[src/rtl/lcd_refresh_controller.sv]
// rtl/lcd_refresh_controller.sv - HD44780 16x2 init sequence plus continuous two-line refresh
// Optional macro HEX_TO_ASCII_EN: converts character nibbles 0x00-0x0F to ASCII '0'-'9','A'-'F'.
module lcd_refresh_controller #(
    parameter int POWER_WAIT = 200000,
    parameter int EN_PULSE   = 25,
    parameter int CMD_WAIT   = 2500,
    parameter int CLEAR_WAIT = 100000
) (
    input  logic       clk,
    input  logic       rst_n,
    input  logic [7:0] char_in,
    output logic [4:0] index,
    output logic [7:0] lcd_data,
    output logic       lcd_rs,
    output logic       lcd_rw,
    output logic       lcd_en,
    output logic       lcd_on,
    output logic       lcd_blon,
    output logic       init_done
);

    localparam int MAX_A = (POWER_WAIT > EN_PULSE) ? POWER_WAIT : EN_PULSE;
    localparam int MAX_B = (CMD_WAIT > CLEAR_WAIT) ? CMD_WAIT : CLEAR_WAIT;
    localparam int MAXP  = (MAX_A > MAX_B) ? MAX_A : MAX_B;
    localparam int CW    = (MAXP < 2) ? 1 : $clog2(MAXP);

    typedef enum logic [2:0] {S_PWR, S_INIT, S_ADDR1, S_LINE1, S_ADDR2, S_LINE2} top_e;
    typedef enum logic [1:0] {P_SETUP, P_PULSE, P_WAIT} phase_e;

    top_e          state_q, state_d;
    phase_e        phase_q, phase_d;
    logic [CW-1:0] cnt_q, cnt_d;
    logic [1:0]    init_idx_q, init_idx_d;
    logic [4:0]    index_q, index_d;
    logic [7:0]    data_q, data_d;
    logic          rs_q, rs_d;
    logic          done_q, done_d;
    logic [7:0]    setup_byte;
    logic [7:0]    char_byte;
    logic          is_char;

    always_ff @(posedge clk or negedge rst_n) begin
        if (!rst_n) begin
            state_q    <= S_PWR;
            phase_q    <= P_WAIT;
            cnt_q      <= CW'(POWER_WAIT - 1);
            init_idx_q <= 2'd0;
            index_q    <= 5'd0;
            data_q     <= 8'd0;
            rs_q       <= 1'b0;
            done_q     <= 1'b0;
        end else begin
            state_q    <= state_d;
            phase_q    <= phase_d;
            cnt_q      <= cnt_d;
            init_idx_q <= init_idx_d;
            index_q    <= index_d;
            data_q     <= data_d;
            rs_q       <= rs_d;
            done_q     <= done_d;
        end
    end

    assign is_char = (state_q == S_LINE1) || (state_q == S_LINE2);

`ifdef HEX_TO_ASCII_EN
    always_comb begin
        char_byte = char_in;
        if (char_in < 8'h0A) begin
            char_byte = char_in + 8'h30;
        end else if (char_in < 8'h10) begin
            char_byte = char_in + 8'h37;
        end
    end
`else
    assign char_byte = char_in;
`endif

    always_comb begin
        setup_byte = 8'h00;
        case (state_q)
            S_INIT: begin
                case (init_idx_q)
                    2'd0:    setup_byte = 8'h38;
                    2'd1:    setup_byte = 8'h0C;
                    2'd2:    setup_byte = 8'h01;
                    default: setup_byte = 8'h06;
                endcase
            end
            S_ADDR1: setup_byte = 8'h80;
            S_ADDR2: setup_byte = 8'hC0;
            S_LINE1, S_LINE2: setup_byte = char_byte;
            default: setup_byte = 8'h00;
        endcase
    end

    always_comb begin
        state_d    = state_q;
        phase_d    = phase_q;
        cnt_d      = cnt_q;
        init_idx_d = init_idx_q;
        index_d    = index_q;
        data_d     = data_q;
        rs_d       = rs_q;
        done_d     = done_q;
        case (phase_q)
            P_SETUP: begin
                data_d  = setup_byte;
                rs_d    = is_char;
                phase_d = P_PULSE;
                cnt_d   = CW'(EN_PULSE - 1);
            end
            P_PULSE: begin
                if (cnt_q == '0) begin
                    phase_d = P_WAIT;
                    // Only the clear command needs the long settle time
                    cnt_d = (!rs_q && data_q == 8'h01) ? CW'(CLEAR_WAIT - 1) : CW'(CMD_WAIT - 1);
                end else begin
                    cnt_d = cnt_q - 1'b1;
                end
            end
            default: begin
                if (cnt_q != '0) begin
                    cnt_d = cnt_q - 1'b1;
                end else begin
                    phase_d = P_SETUP;
                    case (state_q)
                        S_PWR: state_d = S_INIT;
                        S_INIT: begin
                            if (init_idx_q == 2'd3) begin
                                state_d = S_ADDR1;
                                done_d  = 1'b1;
                            end else begin
                                init_idx_d = init_idx_q + 2'd1;
                            end
                        end
                        S_ADDR1: state_d = S_LINE1;
                        S_ADDR2: state_d = S_LINE2;
                        S_LINE1, S_LINE2: begin
                            // 0x0F rolls to 0x10 and 0x1F wraps to 0x00 in five bits
                            index_d = index_q + 5'd1;
                            if (index_q[3:0] == 4'hF) begin
                                state_d = (state_q == S_LINE1) ? S_ADDR2 : S_ADDR1;
                            end
                        end
                        default: state_d = S_PWR;
                    endcase
                end
            end
        endcase
    end

    assign index     = index_q;
    assign lcd_data  = data_q;
    assign lcd_rs    = rs_q;
    assign lcd_rw    = 1'b0;
    assign lcd_en    = (phase_q == P_PULSE);
    assign lcd_on    = rst_n;
    assign lcd_blon  = 1'b0;
    assign init_done = done_q;

endmodule

[config.mk]
export PLATFORM = asap7
export DESIGN_NAME = lcd_refresh_controller
export DESIGN_NICKNAME = d
export VERILOG_FILES = /design/src/rtl/lcd_refresh_controller.sv
export SDC_FILE = /design/constraint.sdc
export NUM_CORES = 1
export LEC_CHECK = 0
export ABC_AREA = 1
export BUFFER_PORTS_ARGS = -buffer_cell BUFx2_ASAP7_75t_R
export CAP_MARGIN = 15
export CELL_PAD_IN_SITES_DETAIL_PLACEMENT = 1
export CELL_PAD_IN_SITES_GLOBAL_PLACEMENT = 1
export CORE_MARGIN = 1
export CORE_UTILIZATION = 45
export CORNER = BC
export CTS_CLUSTER_DIAMETER = 30
export DETAILED_ROUTE_END_ITERATION = 16
export GPL_TIMING_DRIVEN = 0
export PLACE_DENSITY = 0.75
export SETUP_SLACK_MARGIN = 50.0
export SLEW_MARGIN = 0
export SYNTH_ARGS = -nofsm -noshare
export SYNTH_HDL_FRONTEND = slang
export SYNTH_SLANG_ARGS = --single-unit
[constraint.sdc]
# times in ps, capacitances in fF
create_clock -name clk -period 250 [get_ports clk]
set_input_delay 50 -clock clk [delete_from_list [all_inputs] [get_ports clk]]
set_output_delay 50 -clock clk [all_outputs]
set_load 10 [all_outputs]
==> out/qor.json, run 1 <==
{
  "setup_repair_after_global_routing_missed_its_margin": "false",
  "ir_drop_mv": 2.657,
  "core_region_area_um2": 76.98,
  "synth_cell_type_count": 28,
  "slew_headroom_pct": 72.67,
  "first_global_vias": 2462,
  "pre_cts_ws_ps": 6.919,
  "detail_route.drc_violations": 0,
  "cp_data_arrival_time_ps": 143,
  "design.die.area_um2": 120.3,
  "fin_crit_ps": 193.1,
  "synth.top_cells.by_area": "DFFASRHQNx1_ASAP7_75t_R, NAND2x1_ASAP7_75t_R, OAI21x1_ASAP7_75t_R",
  "min_path_type": "in2async",
  "ctsHtreeMaxLevel": 2,
  "cts_tree": "done",
  "crit_path_top_delay_cell": "BUFx4_ASAP7_75t_R",
  "place_congestion": 0.5420,
  "maxcap_violations": 0,
  "internal_power_mw": 0.2037,
  "vias_per_cell": 5.936,
  "setup_ws_ps": 56.90,
  "final_net_count": 386,
  "switching_share_pct": 32.42,
  "post-dp-hpwl_um": 493.3,
  "ant_nets": 0,
  "ys_seq_elements": 40,
  "place_inst": 390,
  "die_height_um": 10.97,
  "die_w_um": 10.97,
  "io_buffer_count": 26,
  "rows": 32,
  "instances_no_fill": 440,
  "p_total_mw": 0.3015,
  "slowest_delay_ps": 41,
  "critical_path_launch_point_type": "primary input",
  "tritoncts_num_sinks": 40,
  "yosys_warnings": 1,
  "gr-usage-all-layers_pct": 7.420,
  "overflow": 0,
  "grt_pass1_wl_mm": 1.164,
  "tritoncts.num_buffers": 5,
  "via_count": 2612,
  "cts_hold_buffers": 0,
  "diodes": 0,
  "fmax_mhz": 5179,
  "root_buffer": "BUFx2_ASAP7_75t_R",
  "switching_power_of_the_nets_mw": 0.09774,
  "path_common_cell": "BUFx2_ASAP7_75t_R",
  "path_buf_inv": 3,
  "initial_utilization_pct": 47.01,
  "setup_viol": 0,
  "cts.reportedPaths.clkPinSlew_ps": 29,
  "synth_top_flop_cell": "DFFASRHQNx1_ASAP7_75t_R",
  "postSynthAreaPerCell_um2": 0.1392,
  "count_of_endpoints_failing_hold_in_the_final_timing_report": 0,
  "skew_ps": 4.616,
  "run_status": "completed",
  "timing.final.max_slew_violations": 0,
  "path_cells": "BUFx4, BUFx2, BUFx2",
  "timing.final.crit_share_pct": 77.24,
  "post-synth-top-area-cell": "DFFASRHQNx1_ASAP7_75t_R",
  "drtIter0Drc": 16,
  "pwr-share-comb_pct": 6.4,
  "pwr-share-clk_pct": 46.2,
  "critPathMaxFanout": 41,
  "drt_pre_antenna_iters": 3,
  "post_synth_inst_count": 260,
  "ports": 29,
  "grt_start_max_net_pins": 42,
  "worst_slew_pin_tran_ps": 87.45,
  "power_density_nw_per_um2": 6449,
  "mappedNetlistArea_um2": 36.19,
  "total_leakage_power_nw": 29.69,
  "detail_route.wirelength_um": 711,
  "finalSetupTns_ps": 0,
  "power_frac_seq_pct": 47.4,
  "final_layout_worst_hold_slack_ps": 18.18,
  "yosysSeqAreaShare_pct": 41.90,
  "crit_path_end_kind": "output pin",
  "drt-wirelength-per-cell_um": 1.616,
  "share_of_the_synthesized_area_in_the_top_cell_type_pct": 41.90,
  "max-clock-path-buffers": 2,
  "path_delay_family": "buffers and inverters",
  "asyncSetResetFlopFracSynth_pct": 100.0,
  "clock_latency_ps": 41,
  "kind_of_critical_path": "in2out",
  "drive_above_1_share_pct": 34.84,
  "area_delta_synth_final_pct": 29.17,
  "required_time_at_the_endpoint_of_the_critical_path_ps": 200
}
==> per-layer routing <==
metal,vias up,track usage [%],wire [µm]
M5,0,2.036,19
M6,0,0,0
M4,22,1.961,44
M1,1005,-,-
M2,1477,17.55,287
M7,-,0,0
M3,108,14.59,358
==> power by group through the flow <==
stage / Clock (mW) / Combinational (mW) / Sequential (mW)
4_1_cts: 0.141 / 0.0191 / 0.143
3_5_place_dp: 0 / 0.0189 / 0.148
3_3_place_gp: 0 / 0.0189 / 0.148
5_1_grt: 0.146 / 0.0206 / 0.143
6_report: 0.139 / 0.0193 / 0.143
2_1_floorplan: 0 / 0.00973 / 0.148
==> sequential cells by signal, indices dropped and copies added, names as in the netlist <==
name        cells
cnt_q          18
lcd_data        8
index           5
state_q         3
init_idx_q      2
phase_q         2
init_done       1
lcd_rs          1
==> worst register-to-register path, delay by kind of cell (launching register included) <==
kind            cells  stage delay (ps)
compound gates      2               26
simple gates        5               80
flops               1               53
buf+inv             1               20
==> final cells by class <==
class / count / area (µm²)
Tap cell: 64 / 1.866
Inverter: 37 / 1.750
Timing Repair Buffer: 69 / 5.788
Multi-Input combinational cell: 174 / 19.00
Clock inverter: 1 / 0.08748
Tie cell: 42 / 1.837
Fill cell: 611 / 30.24
Clock buffer: 6 / 0.5978
Buffer: 7 / 0.6561
Sequential cell: 40 / 15.16
==> path summary, 6_finish.rpt <==
check | startpoint | end | slack [ps] | cells after the start
min reg2reg | init_done$_DFFE_PN0P_ | init_done$_DFFE_PN0P_ | 38 | 1
max in group asynchronous | rst_n | cnt_q[16]$_DFFE_PN1P_ | 180 | 1
max | rst_n | lcd_on | 57 | 3
min in group clk | char_in[0] | lcd_data[0]$_DFFE_PN0P_ | 19 | 2
min | rst_n | index[0]$_DFFE_PN0P_ | 18 | 1
max reg2reg | cnt_q[0]$_DFFE_PN1P_ | cnt_q[11]$_DFFE_PN1P_ | 57 | 8
==> layout by cell type, fill, tap and decap left out, types with 2 or more instances in the layout <==
| cell type | n |
|---|---|
| DFFASRHQNx1_ASAP7_75t_R | 40 |
| XNOR2x2_ASAP7_75t_R | 6 |
| AOI22x1_ASAP7_75t_R | 2 |
| AOI21x1_ASAP7_75t_R | 9 |
| TIELOx1_ASAP7_75t_R | 2 |
| XOR2x2_ASAP7_75t_R | 9 |
| INVx2_ASAP7_75t_R | 2 |
| TIEHIx1_ASAP7_75t_R | 40 |
| AND2x2_ASAP7_75t_R | 12 |
| NOR2x2_ASAP7_75t_R | 4 |
| BUFx3_ASAP7_75t_R | 42 |
| AO21x1_ASAP7_75t_R | 11 |
| AND3x1_ASAP7_75t_R | 12 |
| BUFx6f_ASAP7_75t_R | 3 |
| NAND2x1_ASAP7_75t_R | 35 |
| NAND3x1_ASAP7_75t_R | 2 |
| NAND2x2_ASAP7_75t_R | 6 |
| NOR3x1_ASAP7_75t_R | 2 |
| OA21x2_ASAP7_75t_R | 6 |
| OAI22x1_ASAP7_75t_R | 3 |
| NOR2x1_ASAP7_75t_R | 25 |
| INVx1_ASAP7_75t_R | 34 |
| BUFx2_ASAP7_75t_R | 34 |
| OAI21x1_ASAP7_75t_R | 24 |
==> synth_stat cells (6+ instances only) <==
cell	number
DFFASRHQNx1_ASAP7_75t_R	40
AND2x2_ASAP7_75t_R	12
NOR2x1_ASAP7_75t_R	26
OAI21x1_ASAP7_75t_R	24
XOR2x2_ASAP7_75t_R	9
XNOR2x2_ASAP7_75t_R	6
INVx1_ASAP7_75t_R	36
OA21x2_ASAP7_75t_R	6
NAND2x1_ASAP7_75t_R	36
AO21x1_ASAP7_75t_R	12
AOI21x1_ASAP7_75t_R	9
AND3x1_ASAP7_75t_R	12
==> metrics by stage <==
step / utilization [%] / instance area [µm²]
after floorplan: - / 37.94
after global placement: 54.17 / 41.70
after detailed placement: 54.17 / 41.70
after CTS: 58.18 / 44.79
after global routing: 60.72 / 46.74
final: 60.72 / 46.74
==> logic make-up (layout without fill, tap and decap cells) <==
group	count (synthesis)	in the layout	share of synthesized area, %
xor gates and xnor gates	16	16	7.131
DFF	40	40	41.90
and+or+nand+nor	99	99	26.23
buffers and inverters	44	120	6.084
AOI/OAI and AO/OA	59	59	18.41
other	2	42	0.2417
==> what timing repair did <==
action,CTS,global route
setup buffers,22,21
setup endpoints to repair,32,20
gates resized for setup,15,5
pin swaps,4,13
No activity file was read; power rests on OpenSTA's default activity.
==> inputs of run 2 (changes only) <==
- CORE_UTILIZATION: 45 -> 43
- clock period: 250 -> 157 ps (I/O delays scaled with it)
==> run 2 against run 1 <==
  * The flow now finishes with violations (negative setup slack)
  * Utilization increased by 6.2 points
  * Non-clock buffer count up 44
  * Worst setup slack lost 93 ps
  * Critical path depth grew 5
  * Total power increased by 68%
  * Sequential share of layout area fell by 4.6 points
  * Combinational power is 140% higher
  * First-iteration DRC count increased by 140%
  * Design area is 16% higher
  * Sequential power up 59%
  * Final cell count increased by 11%
  * Worst hold slack got worse by 14 ps
  * Largest cell class unchanged
==> out/qor.json, run 2 (synthesis results as in run 1) <==
{
  "timing.final.crit_share_pct": 122.7,
  "num-fill-cells": {"value": 609, "change": "-0.33%"},
  "detail_route.wirelength": {"value": 989, "unit": "µm", "change": "+39%"},
  "timing.final.max_slew_violations": {"value": 0, "change": "unchanged"},
  "crit_path_end_kind": "flop",
  "run_status": "finished, violations left",
  "setup_viol": {"value": 41, "change": "+41"},
  "maxcap_violations": {"value": 0, "change": "unchanged"},
  "power_density": {"value": 9309, "unit": "nW/µm²", "change": "+44%"},
  "root_buffer": "BUFx2_ASAP7_75t_R",
  "pwr-share-clk": {"value": 45.9, "unit": "%", "change": "-0.3 points"},
  "rows": {"value": 33, "change": "+3.1%"},
  "max-clock-path-buffers": {"value": 2, "change": "unchanged"},
  "fmax_mhz": 5192,
  "initial_utilization": {"value": 44.50, "unit": "%", "change": "-2.5 points"},
  "critical_path_launch_point_type": "flop",
  "m2_usage": {"value": 20.48, "unit": "%", "change": "+2.9 points"},
  "worst-path-stages": {"value": 8, "change": "+5"},
  "worst_r2r_startpoint": "cnt_q[1]$_DFFE_PN1P_",
  "tritoncts.num_buffers": {"value": 5, "change": "unchanged"},
  "cts.reportedPaths.clkPinSlew": {"value": 30, "unit": "ps", "change": "about the same"},
  "pwr-share-comb": {"value": 9.1, "unit": "%", "change": "+2.7 points"},
  "slew_headroom": {"value": 87.18, "unit": "%", "change": "+15 points"},
  "commonest_non_fill_non_tap_cells_in_the_layout": "BUFx3_ASAP7_75t_R, DFFASRHQNx1_ASAP7_75t_R, TIEHIx1_ASAP7_75t_R",
  "count_of_endpoints_failing_hold_in_the_final_timing_report": {"value": 0, "change": "unchanged"},
  "core_region_area": {"value": 81.31, "unit": "µm²", "change": "+5.6%"},
  "post-dp-hpwl": {"value": 503.4, "unit": "µm", "change": "+2.0%"},
  "path_delay_family": "simple AND/OR/NAND/NOR gates",
  "m3_usage": {"value": 20.24, "unit": "%", "change": "+5.7 points"},
  "tritoncts_num_sinks": {"value": 40, "change": "unchanged"},
  "min_path_cells": 3,
  "die_height": {"value": 11.17, "unit": "µm", "change": "+1.9%"},
  "total_leakage_power": {"value": 41.24, "unit": "nW", "change": "+39%"},
  "die_w": {"value": 11.17, "unit": "µm", "change": "+1.9%"},
  "path_cells": "NAND2x2, NOR2x2, NAND2x2, NOR2x2, NAND2x2, NOR2x2, NAND2x1, XOR2x2",
  "path_buf_inv": {"value": 0, "change": "-3"},
  "required_time_at_the_endpoint_of_the_critical_path": {"value": 186, "unit": "ps", "change": "-14 ps"},
  "diodes": {"value": 0, "change": "unchanged"},
  "detailed_place.area": {"value": 42.38, "unit": "µm²", "change": "+1.6%"},
  "crit_path_top_delay_cell": "DFFASRHQNx1_ASAP7_75t_R",
  "top_register": "cnt_q",
  "detail_route.drc_violations": {"value": 0, "change": "unchanged"},
  "min_path_type": "in2reg",
  "pre_cts_ws": {"value": -86.74, "unit": "ps", "change": "-93.66 ps"},
  "setup_ws": {"value": -35.61, "unit": "ps", "change": "-92.52 ps"},
  "gr-usage-all-layers": {"value": 9.278, "unit": "%", "change": "+1.9 points"},
  "worst_slew_pin_tran": {"value": 41.01, "unit": "ps", "change": "-46.44 ps"},
  "drt-wirelength-per-cell": {"value": 2.031, "unit": "µm", "change": "+26%"},
  "drive_above_1_share": {"value": 48.22, "unit": "%", "change": "+13 points"},
  "design.die.area": {"value": 124.8, "unit": "µm²", "change": "+3.8%"},
  "layout.cells.most_common": "BUFx3_ASAP7_75t_R",
  "critPathMaxFanout": {"value": 4, "change": "-90%"},
  "vias_per_cell": {"value": 6.004, "change": "+1.1%"},
  "ctsHtreeMaxLevel": {"value": 2, "change": "unchanged"},
  "grt_use_m4": {"value": 1.916, "unit": "%", "change": "-0.045 points"},
  "overflow": {"value": 0, "change": "unchanged"},
  "slowest_delay": {"value": 53, "unit": "ps", "change": "+13 ps"},
  "setup_repair_after_global_routing_missed_its_margin": "true",
  "cts_tree": "done",
  "ant_nets": {"value": 0, "change": "unchanged"},
  "fin_area": {"value": 54.44, "unit": "µm²", "change": "+16%"},
  "kind_of_critical_path": "reg2reg",
  "global_route.peak_usage_layer": "M2",
  "drtIter0Drc": {"value": 39, "change": "+23"},
  "clock_latency": {"value": 41, "unit": "ps", "change": "about the same"},
  "switching_power_of_the_nets": {"value": 0.1634, "unit": "mW", "change": "+67%"},
  "switching_share": {"value": 32.24, "unit": "%", "change": "-0.18 points"},
  "io_buffer_count": {"value": 26, "change": "unchanged"},
  "power_frac_seq": {"value": 44.9, "unit": "%", "change": "-2.5 points"},
  "skew": {"value": 4.518, "unit": "ps", "change": "-0.09859 ps"},
  "grt_start_max_net_pins": {"value": 21, "change": "-50%"},
  "final_net_count": {"value": 430, "change": "+11%"},
  "first_global_vias": {"value": 2851, "change": "+16%"},
  "drt_pre_antenna_iters": {"value": 3, "change": "unchanged"},
  "failed_checks": "negative setup slack",
  "largest_register_ffs": {"value": 18, "change": "unchanged"},
  "internal_power": {"value": 0.3434, "unit": "mW", "change": "+69%"},
  "area_delta_synth_final_pct": 50.44,
  "grt_pass1_wl": {"value": 1.446, "unit": "mm", "change": "+24%"},
  "fin_crit_ps": 192.6,
  "ports": {"value": 29, "change": "unchanged"},
  "cp_data_arrival_time": {"value": 222, "unit": "ps", "change": "+79 ps"},
  "via_count": {"value": 2924, "change": "+12%"},
  "ir_drop": {"value": 3.990, "unit": "mV", "change": "+50%"},
  "cp-startpoint": "cnt_q[1]$_DFFE_PN1P_",
  "timing.hold.worst.start": "char_in[5]",
  "rr_worst_depth": {"value": 8, "change": "unchanged"},
  "place_congestion": {"value": 0.5367, "change": "-0.98%"},
  "final_core_density": {"value": 66.95, "unit": "%", "change": "+6.2 points"}
}
## run 2: cell count changes in the layout (fill, tap and decap cells not counted), moves of 6 or more
cell                 delta
BUFx3_ASAP7_75t_R      +29
BUFx6f_ASAP7_75t_R     +27
INVx1_ASAP7_75t_R      -17
BUFx2_ASAP7_75t_R      -16
INVx2_ASAP7_75t_R      +13
NAND2x1_ASAP7_75t_R     -6
NAND2x2_ASAP7_75t_R     +6
## run 2: final cells by class
type	count	area, µm²	area share (%)
clock buffer	7	0.6707	1.232
timing repair buffer	113	12.19	22.39
buffer	7	0.8456	1.553
multi-input combinational	174	19.65	36.10
sequential	40	15.16	27.85
inverter	37	2.085	3.830
tap	66	1.925	3.535
tie	42	1.837	3.374
clock inverter	1	0.07290	0.1339
## run 2: routing by layer
layer / share of wire [%] / wire, µm / vias up
M7: 0 / 0 / -
M6: 0 / 0 / 0
M5: 2.6 / 26 / 0
M4: 5.9 / 58 / 26
M3: 55 / 542 / 136
M2: 37 / 361 / 1669
M1: - / - / 1093
## run 2: what timing repair did
| item | CTS | global route |
|---|---|---|
| gates resized for setup | 94 | 12 |
| hold endpoints to repair | 40 | 0 |
| cloned | 4 | 0 |
| hold buffers | 2 | 0 |
| endpoints found under the setup margin | 57 | 57 |
| setup buffers | 64 | 17 |
| pin swaps | 29 | 15 |
## run 2: per-stage QoR
stage	TNS [ps]	hold slack, ps	instances	power [mW]
final	-1008	4.094	487	0.5068
after global routing	-1251	3.621	487	0.5196
after CTS	-905.7	3.494	470	0.5035
after detailed placement	-1942	38.52	392	0.2657
after global placement	-1880	37.27	392	0.2658
after floorplan	-1292	5.608	300	0.2510
## run 2: tightest hold or removal path: stages
cell and delay [ps]:
BUFx2_ASAP7_75t_R 11, NAND2x1_ASAP7_75t_R 9, AOI22x1_ASAP7_75t_R 7
## run 2: final timing paths
kind	endpoint	slack, ps
max	init_idx_q[0]$_DFFE_PN0P_	-36
min	lcd_data[5]$_DFFE_PN0P_	4
max reg2reg	init_idx_q[0]$_DFFE_PN0P_	-36
min reg2reg	cnt_q[17]$_DFFE_PN1P_	39
max in group asynchronous	cnt_q[2]$_DFFE_PN1P_	115
min in group asynchronous	lcd_data[6]$_DFFE_PN0P_	9
## run 2: power by group through the flow
stage | registers (mW) | logic (mW) | clock network [mW]
global placement | 0.235 | 0.0303 | 0
finish | 0.228 | 0.0463 | 0.233
floorplan | 0.235 | 0.0155 | 0
detailed placement | 0.235 | 0.0302 | 0
global route | 0.228 | 0.0483 | 0.243
CTS | 0.228 | 0.0427 | 0.233
==> inputs of run 3 (changes only) <==
- GPL_TIMING_DRIVEN: 0 -> unset
==> run 3 against run 2 <==
  * The flow still finishes with violations (negative setup slack)
  * First-iteration DRC count rose by 44%
  * Total power down 6.0%
  * Clock skew down 0.81 ps
  * Count of clock-buffer cells in the layout unchanged
  * Worst hold slack better by 1.4 ps
  * Wire length down 3.9%
  * Combinational power shrank 31%
  * Non-clock buffer count up 18
  * Highest routed layer unchanged
  * Utilization up 0.70 points
==> out/qor.json, run 3 (synthesis results as in run 1) <==
{
  "skew": {"value": 3.711, "unit": "ps", "change": "-0.8071 ps"},
  "ports": {"value": 29, "change": "unchanged"},
  "worst_r2r_startpoint": "cnt_q[6]$_DFFE_PN0P_",
  "timing.hold.worst.start": "char_in[4]",
  "fmax": {"value": 5174, "unit": "MHz", "change": "-0.35%"},
  "multi_input_area": {"value": 19.51, "unit": "µm²", "change": "-0.74%"},
  "vias_per_cell": {"value": 5.808, "change": "-3.3%"},
  "fin_crit": {"value": 193.3, "unit": "ps", "change": "+0.6734 ps"},
  "grt_pass1_wl": {"value": 1.497, "unit": "mm", "change": "+3.5%"},
  "cp_data_arrival_time": {"value": 220, "unit": "ps", "change": "-2 ps"},
  "power_density": {"value": 8662, "unit": "nW/µm²", "change": "-7.0%"},
  "tritoncts.num_buffers": {"value": 5, "change": "unchanged"},
  "area_delta_synth_final_pct": 52.01,
  "setup_repair_after_global_routing_missed_its_margin": "true",
  "first_global_vias": {"value": 3012, "change": "+5.6%"},
  "timing.final.crit_share": {"value": 123.1, "unit": "%", "change": "+0.43 points"},
  "area.sequential": {"value": 15.16, "unit": "µm²", "change": "unchanged"},
  "final_net_count": {"value": 448, "change": "+4.2%"},
  "grt_start_max_net_pins": {"value": 41, "change": "+95%"},
  "place_congestion": {"value": 0.5485, "change": "+2.2%"},
  "commonest_non_fill_non_tap_cells_in_the_layout": "BUFx3_ASAP7_75t_R, DFFASRHQNx1_ASAP7_75t_R, TIEHIx1_ASAP7_75t_R",
  "drtIter0Drc": {"value": 56, "change": "+44%"},
  "total_leakage_power": {"value": 42.52, "unit": "nW", "change": "+3.1%"},
  "required_time_at_the_endpoint_of_the_critical_path": {"value": 184, "unit": "ps", "change": "-2 ps"},
  "detailed_place.area": {"value": 48.17, "unit": "µm²", "change": "+14%"},
  "top_register": "cnt_q",
  "drive_above_1_share": {"value": 49.77, "unit": "%", "change": "+1.6 points"},
  "rr_worst_depth": {"value": 9, "change": "+1"},
  "cts.reportedPaths.clkPinSlew": {"value": 26, "unit": "ps", "change": "-4 ps"},
  "gr-usage-all-layers": {"value": 9.617, "unit": "%", "change": "+0.34 points"},
  "run_status": "finished, violations left",
  "critical_path_launch_point_type": "flop",
  "tritoncts_num_sinks": {"value": 40, "change": "unchanged"},
  "ant_nets": {"value": 0, "change": "unchanged"},
  "failed_checks": "negative setup slack",
  "slew_headroom": {"value": 79.59, "unit": "%", "change": "-7.6 points"},
  "post-dp-hpwl": {"value": 629.1, "unit": "µm", "change": "+25%"},
  "setup_viol": {"value": 47, "change": "+15%"},
  "die_w": {"value": 11.17, "unit": "µm", "change": "unchanged"},
  "largest_register_ffs": {"value": 18, "change": "unchanged"},
  "drt-wirelength-per-cell": {"value": 1.885, "unit": "µm", "change": "-7.2%"},
  "count_of_endpoints_failing_hold_in_the_final_timing_report": {"value": 0, "change": "unchanged"},
  "setup_ws": {"value": -36.29, "unit": "ps", "change": "-0.6734 ps"},
  "timing.final.max_slew_violations": {"value": 0, "change": "unchanged"},
  "layout.cells.most_common": "BUFx3_ASAP7_75t_R",
  "io_buffer_count": {"value": 26, "change": "unchanged"},
  "initial_utilization": {"value": 44.50, "unit": "%", "change": "unchanged"},
  "m3_length": {"value": 541, "unit": "µm", "change": "-0.18%"},
  "cts_tree": "done",
  "final_layout_worst_hold_slack": {"value": 5.524, "unit": "ps", "change": "+1.430 ps"},
  "min_path_cells": {"value": 3, "change": "unchanged"},
  "detail_route.drc_violations": {"value": 0, "change": "unchanged"},
  "worst_slew_pin_tran": {"value": 65.30, "unit": "ps", "change": "+24.29 ps"},
  "ir_drop": {"value": 3.988, "unit": "mV", "change": "about the same"},
  "finalSetupTns": {"value": -982.2, "unit": "ps", "change": "+25.62 ps"},
  "max-clock-path-buffers": {"value": 2, "change": "unchanged"},
  "min_path_type": "in2reg",
  "fin_area": {"value": 55.01, "unit": "µm²", "change": "+1.0%"},
  "clock_latency": {"value": 39, "unit": "ps", "change": "-2 ps"},
  "design.die.area": {"value": 124.8, "unit": "µm²", "change": "unchanged"},
  "drt-m2-wl": {"value": 334, "unit": "µm", "change": "-7.5%"},
  "diodes": {"value": 0, "change": "unchanged"},
  "ctsHtreeMaxLevel": {"value": 2, "change": "unchanged"},
  "detail_route.wirelength": {"value": 950, "unit": "µm", "change": "-3.9%"},
  "overflow": {"value": 0, "change": "unchanged"},
  "timing.reg2reg.setup_slack": {"value": -36, "unit": "ps", "change": "about the same"},
  "via_count": {"value": 2927, "change": "+0.10%"},
  "worstHoldEndpoint": "lcd_data[4]$_DFFE_PN0P_",
  "maxcap_violations": {"value": 0, "change": "unchanged"},
  "critPathMaxFanout": {"value": 4, "change": "unchanged"},
  "core_region_area": {"value": 81.31, "unit": "µm²", "change": "unchanged"},
  "critical_path.reg2reg.endpoint": "cnt_q[13]$_DFFE_PN0P_",
  "die_height": {"value": 11.17, "unit": "µm", "change": "unchanged"},
  "drt_pre_antenna_iters": {"value": 3, "change": "unchanged"},
  "crit_path_end_kind": "flop",
  "rows": {"value": 33, "change": "unchanged"},
  "m4WireLength": {"value": 56, "unit": "µm", "change": "-3.4%"},
  "kind_of_critical_path": "reg2reg",
  "num-fill-cells": {"value": 631, "change": "+3.6%"},
  "root_buffer": "BUFx2_ASAP7_75t_R"
}
-- run 3: changes by cell type in the layout (fill, tap and decap cells not counted), sizes merged --
| cell | change |
|---|---|
| BUF | +18 |
| INV | -1 |
-- run 3: power by group --
part	total (mW)	internal, mW	switching, mW
Clock	0.217	0.0943	0.123
Combinational	0.0319	0.00601	0.0258
Sequential	0.228	0.228	0
-- run 3: final cells by class --
| type | count | area share (%) |
|---|---|---|
| tie cells | 42 | 3.340 |
| repair buffers | 138 | 25.07 |
| inverters | 37 | 3.843 |
| flip-flops and latches | 40 | 27.56 |
| clock buffers | 7 | 1.219 |
| well taps | 66 | 3.499 |
| multi-input cells | 174 | 35.46 |
-- run 3: timing repair --
item                                    in CTS  in global routing
endpoints found under the setup margin      56                 56
hold endpoints to repair                     0                  1
pin swaps                                   25                 18
gates cloned                                 1                  0
hold buffers                                 0                  1
setup buffers                               29                 11
gates resized for setup                     72                  6
-- run 3: worst max-delay path by stage --
stage / slack [ps] / start / to
2_1_floorplan: -64 / cnt_q[0]$_DFFE_PN1P_ / index[0]$_DFFE_PN0P_
3_3_place_gp: -34 / cnt_q[8]$_DFFE_PN1P_ / cnt_q[15]$_DFFE_PN0P_
3_5_place_dp: -37 / cnt_q[8]$_DFFE_PN1P_ / cnt_q[9]$_DFFE_PN0P_
4_1_cts: -34 / cnt_q[6]$_DFFE_PN0P_ / cnt_q[9]$_DFFE_PN0P_
5_1_grt: -43 / cnt_q[6]$_DFFE_PN0P_ / cnt_q[13]$_DFFE_PN0P_
6_report: -36 / cnt_q[6]$_DFFE_PN0P_ / cnt_q[13]$_DFFE_PN0P_
-- run 3: metrics by stage --
| step | power (mW) | instances | setup WS, ps | utilization [%] |
|---|---|---|---|---|
| 2_1_floorplan | 0.2510 | 300 | -64.45 | - |
| 3_3_place_gp | 0.2654 | 455 | -34.45 | 59.24 |
| 3_5_place_dp | 0.2654 | 455 | -36.56 | 59.24 |
| 4_1_cts | 0.4762 | 492 | -34.27 | 66.07 |
| 5_1_grt | 0.4890 | 504 | -43.09 | 67.65 |
| 6_report | 0.4765 | 504 | -36.29 | 67.65 |
-- run 3: per-layer routing --
| layer | GRT usage [%] | share of wire (%) |
|---|---|---|
| M3 | 23.22 | 57 |
| M4 | 2.403 | 5.9 |
| M2 | 18.88 | 35 |
| M7 | 0 | 0 |
| M6 | 0 | 0 |
| M5 | 1.517 | 1.7 |
-- run 3: worst max-delay path, cell delays in order (launching register included) --
cell	delay, ps
DFFASRHQNx1_ASAP7_75t_R	50
NAND2x1_ASAP7_75t_R	15
NOR2x1_ASAP7_75t_R	16
NAND2x2_ASAP7_75t_R	19
NOR3x2_ASAP7_75t_R	20
BUFx3_ASAP7_75t_R	19
NOR2x2_ASAP7_75t_R	9
INVx2_ASAP7_75t_R	7
AO21x1_ASAP7_75t_R	17
INVx1_ASAP7_75t_R	6
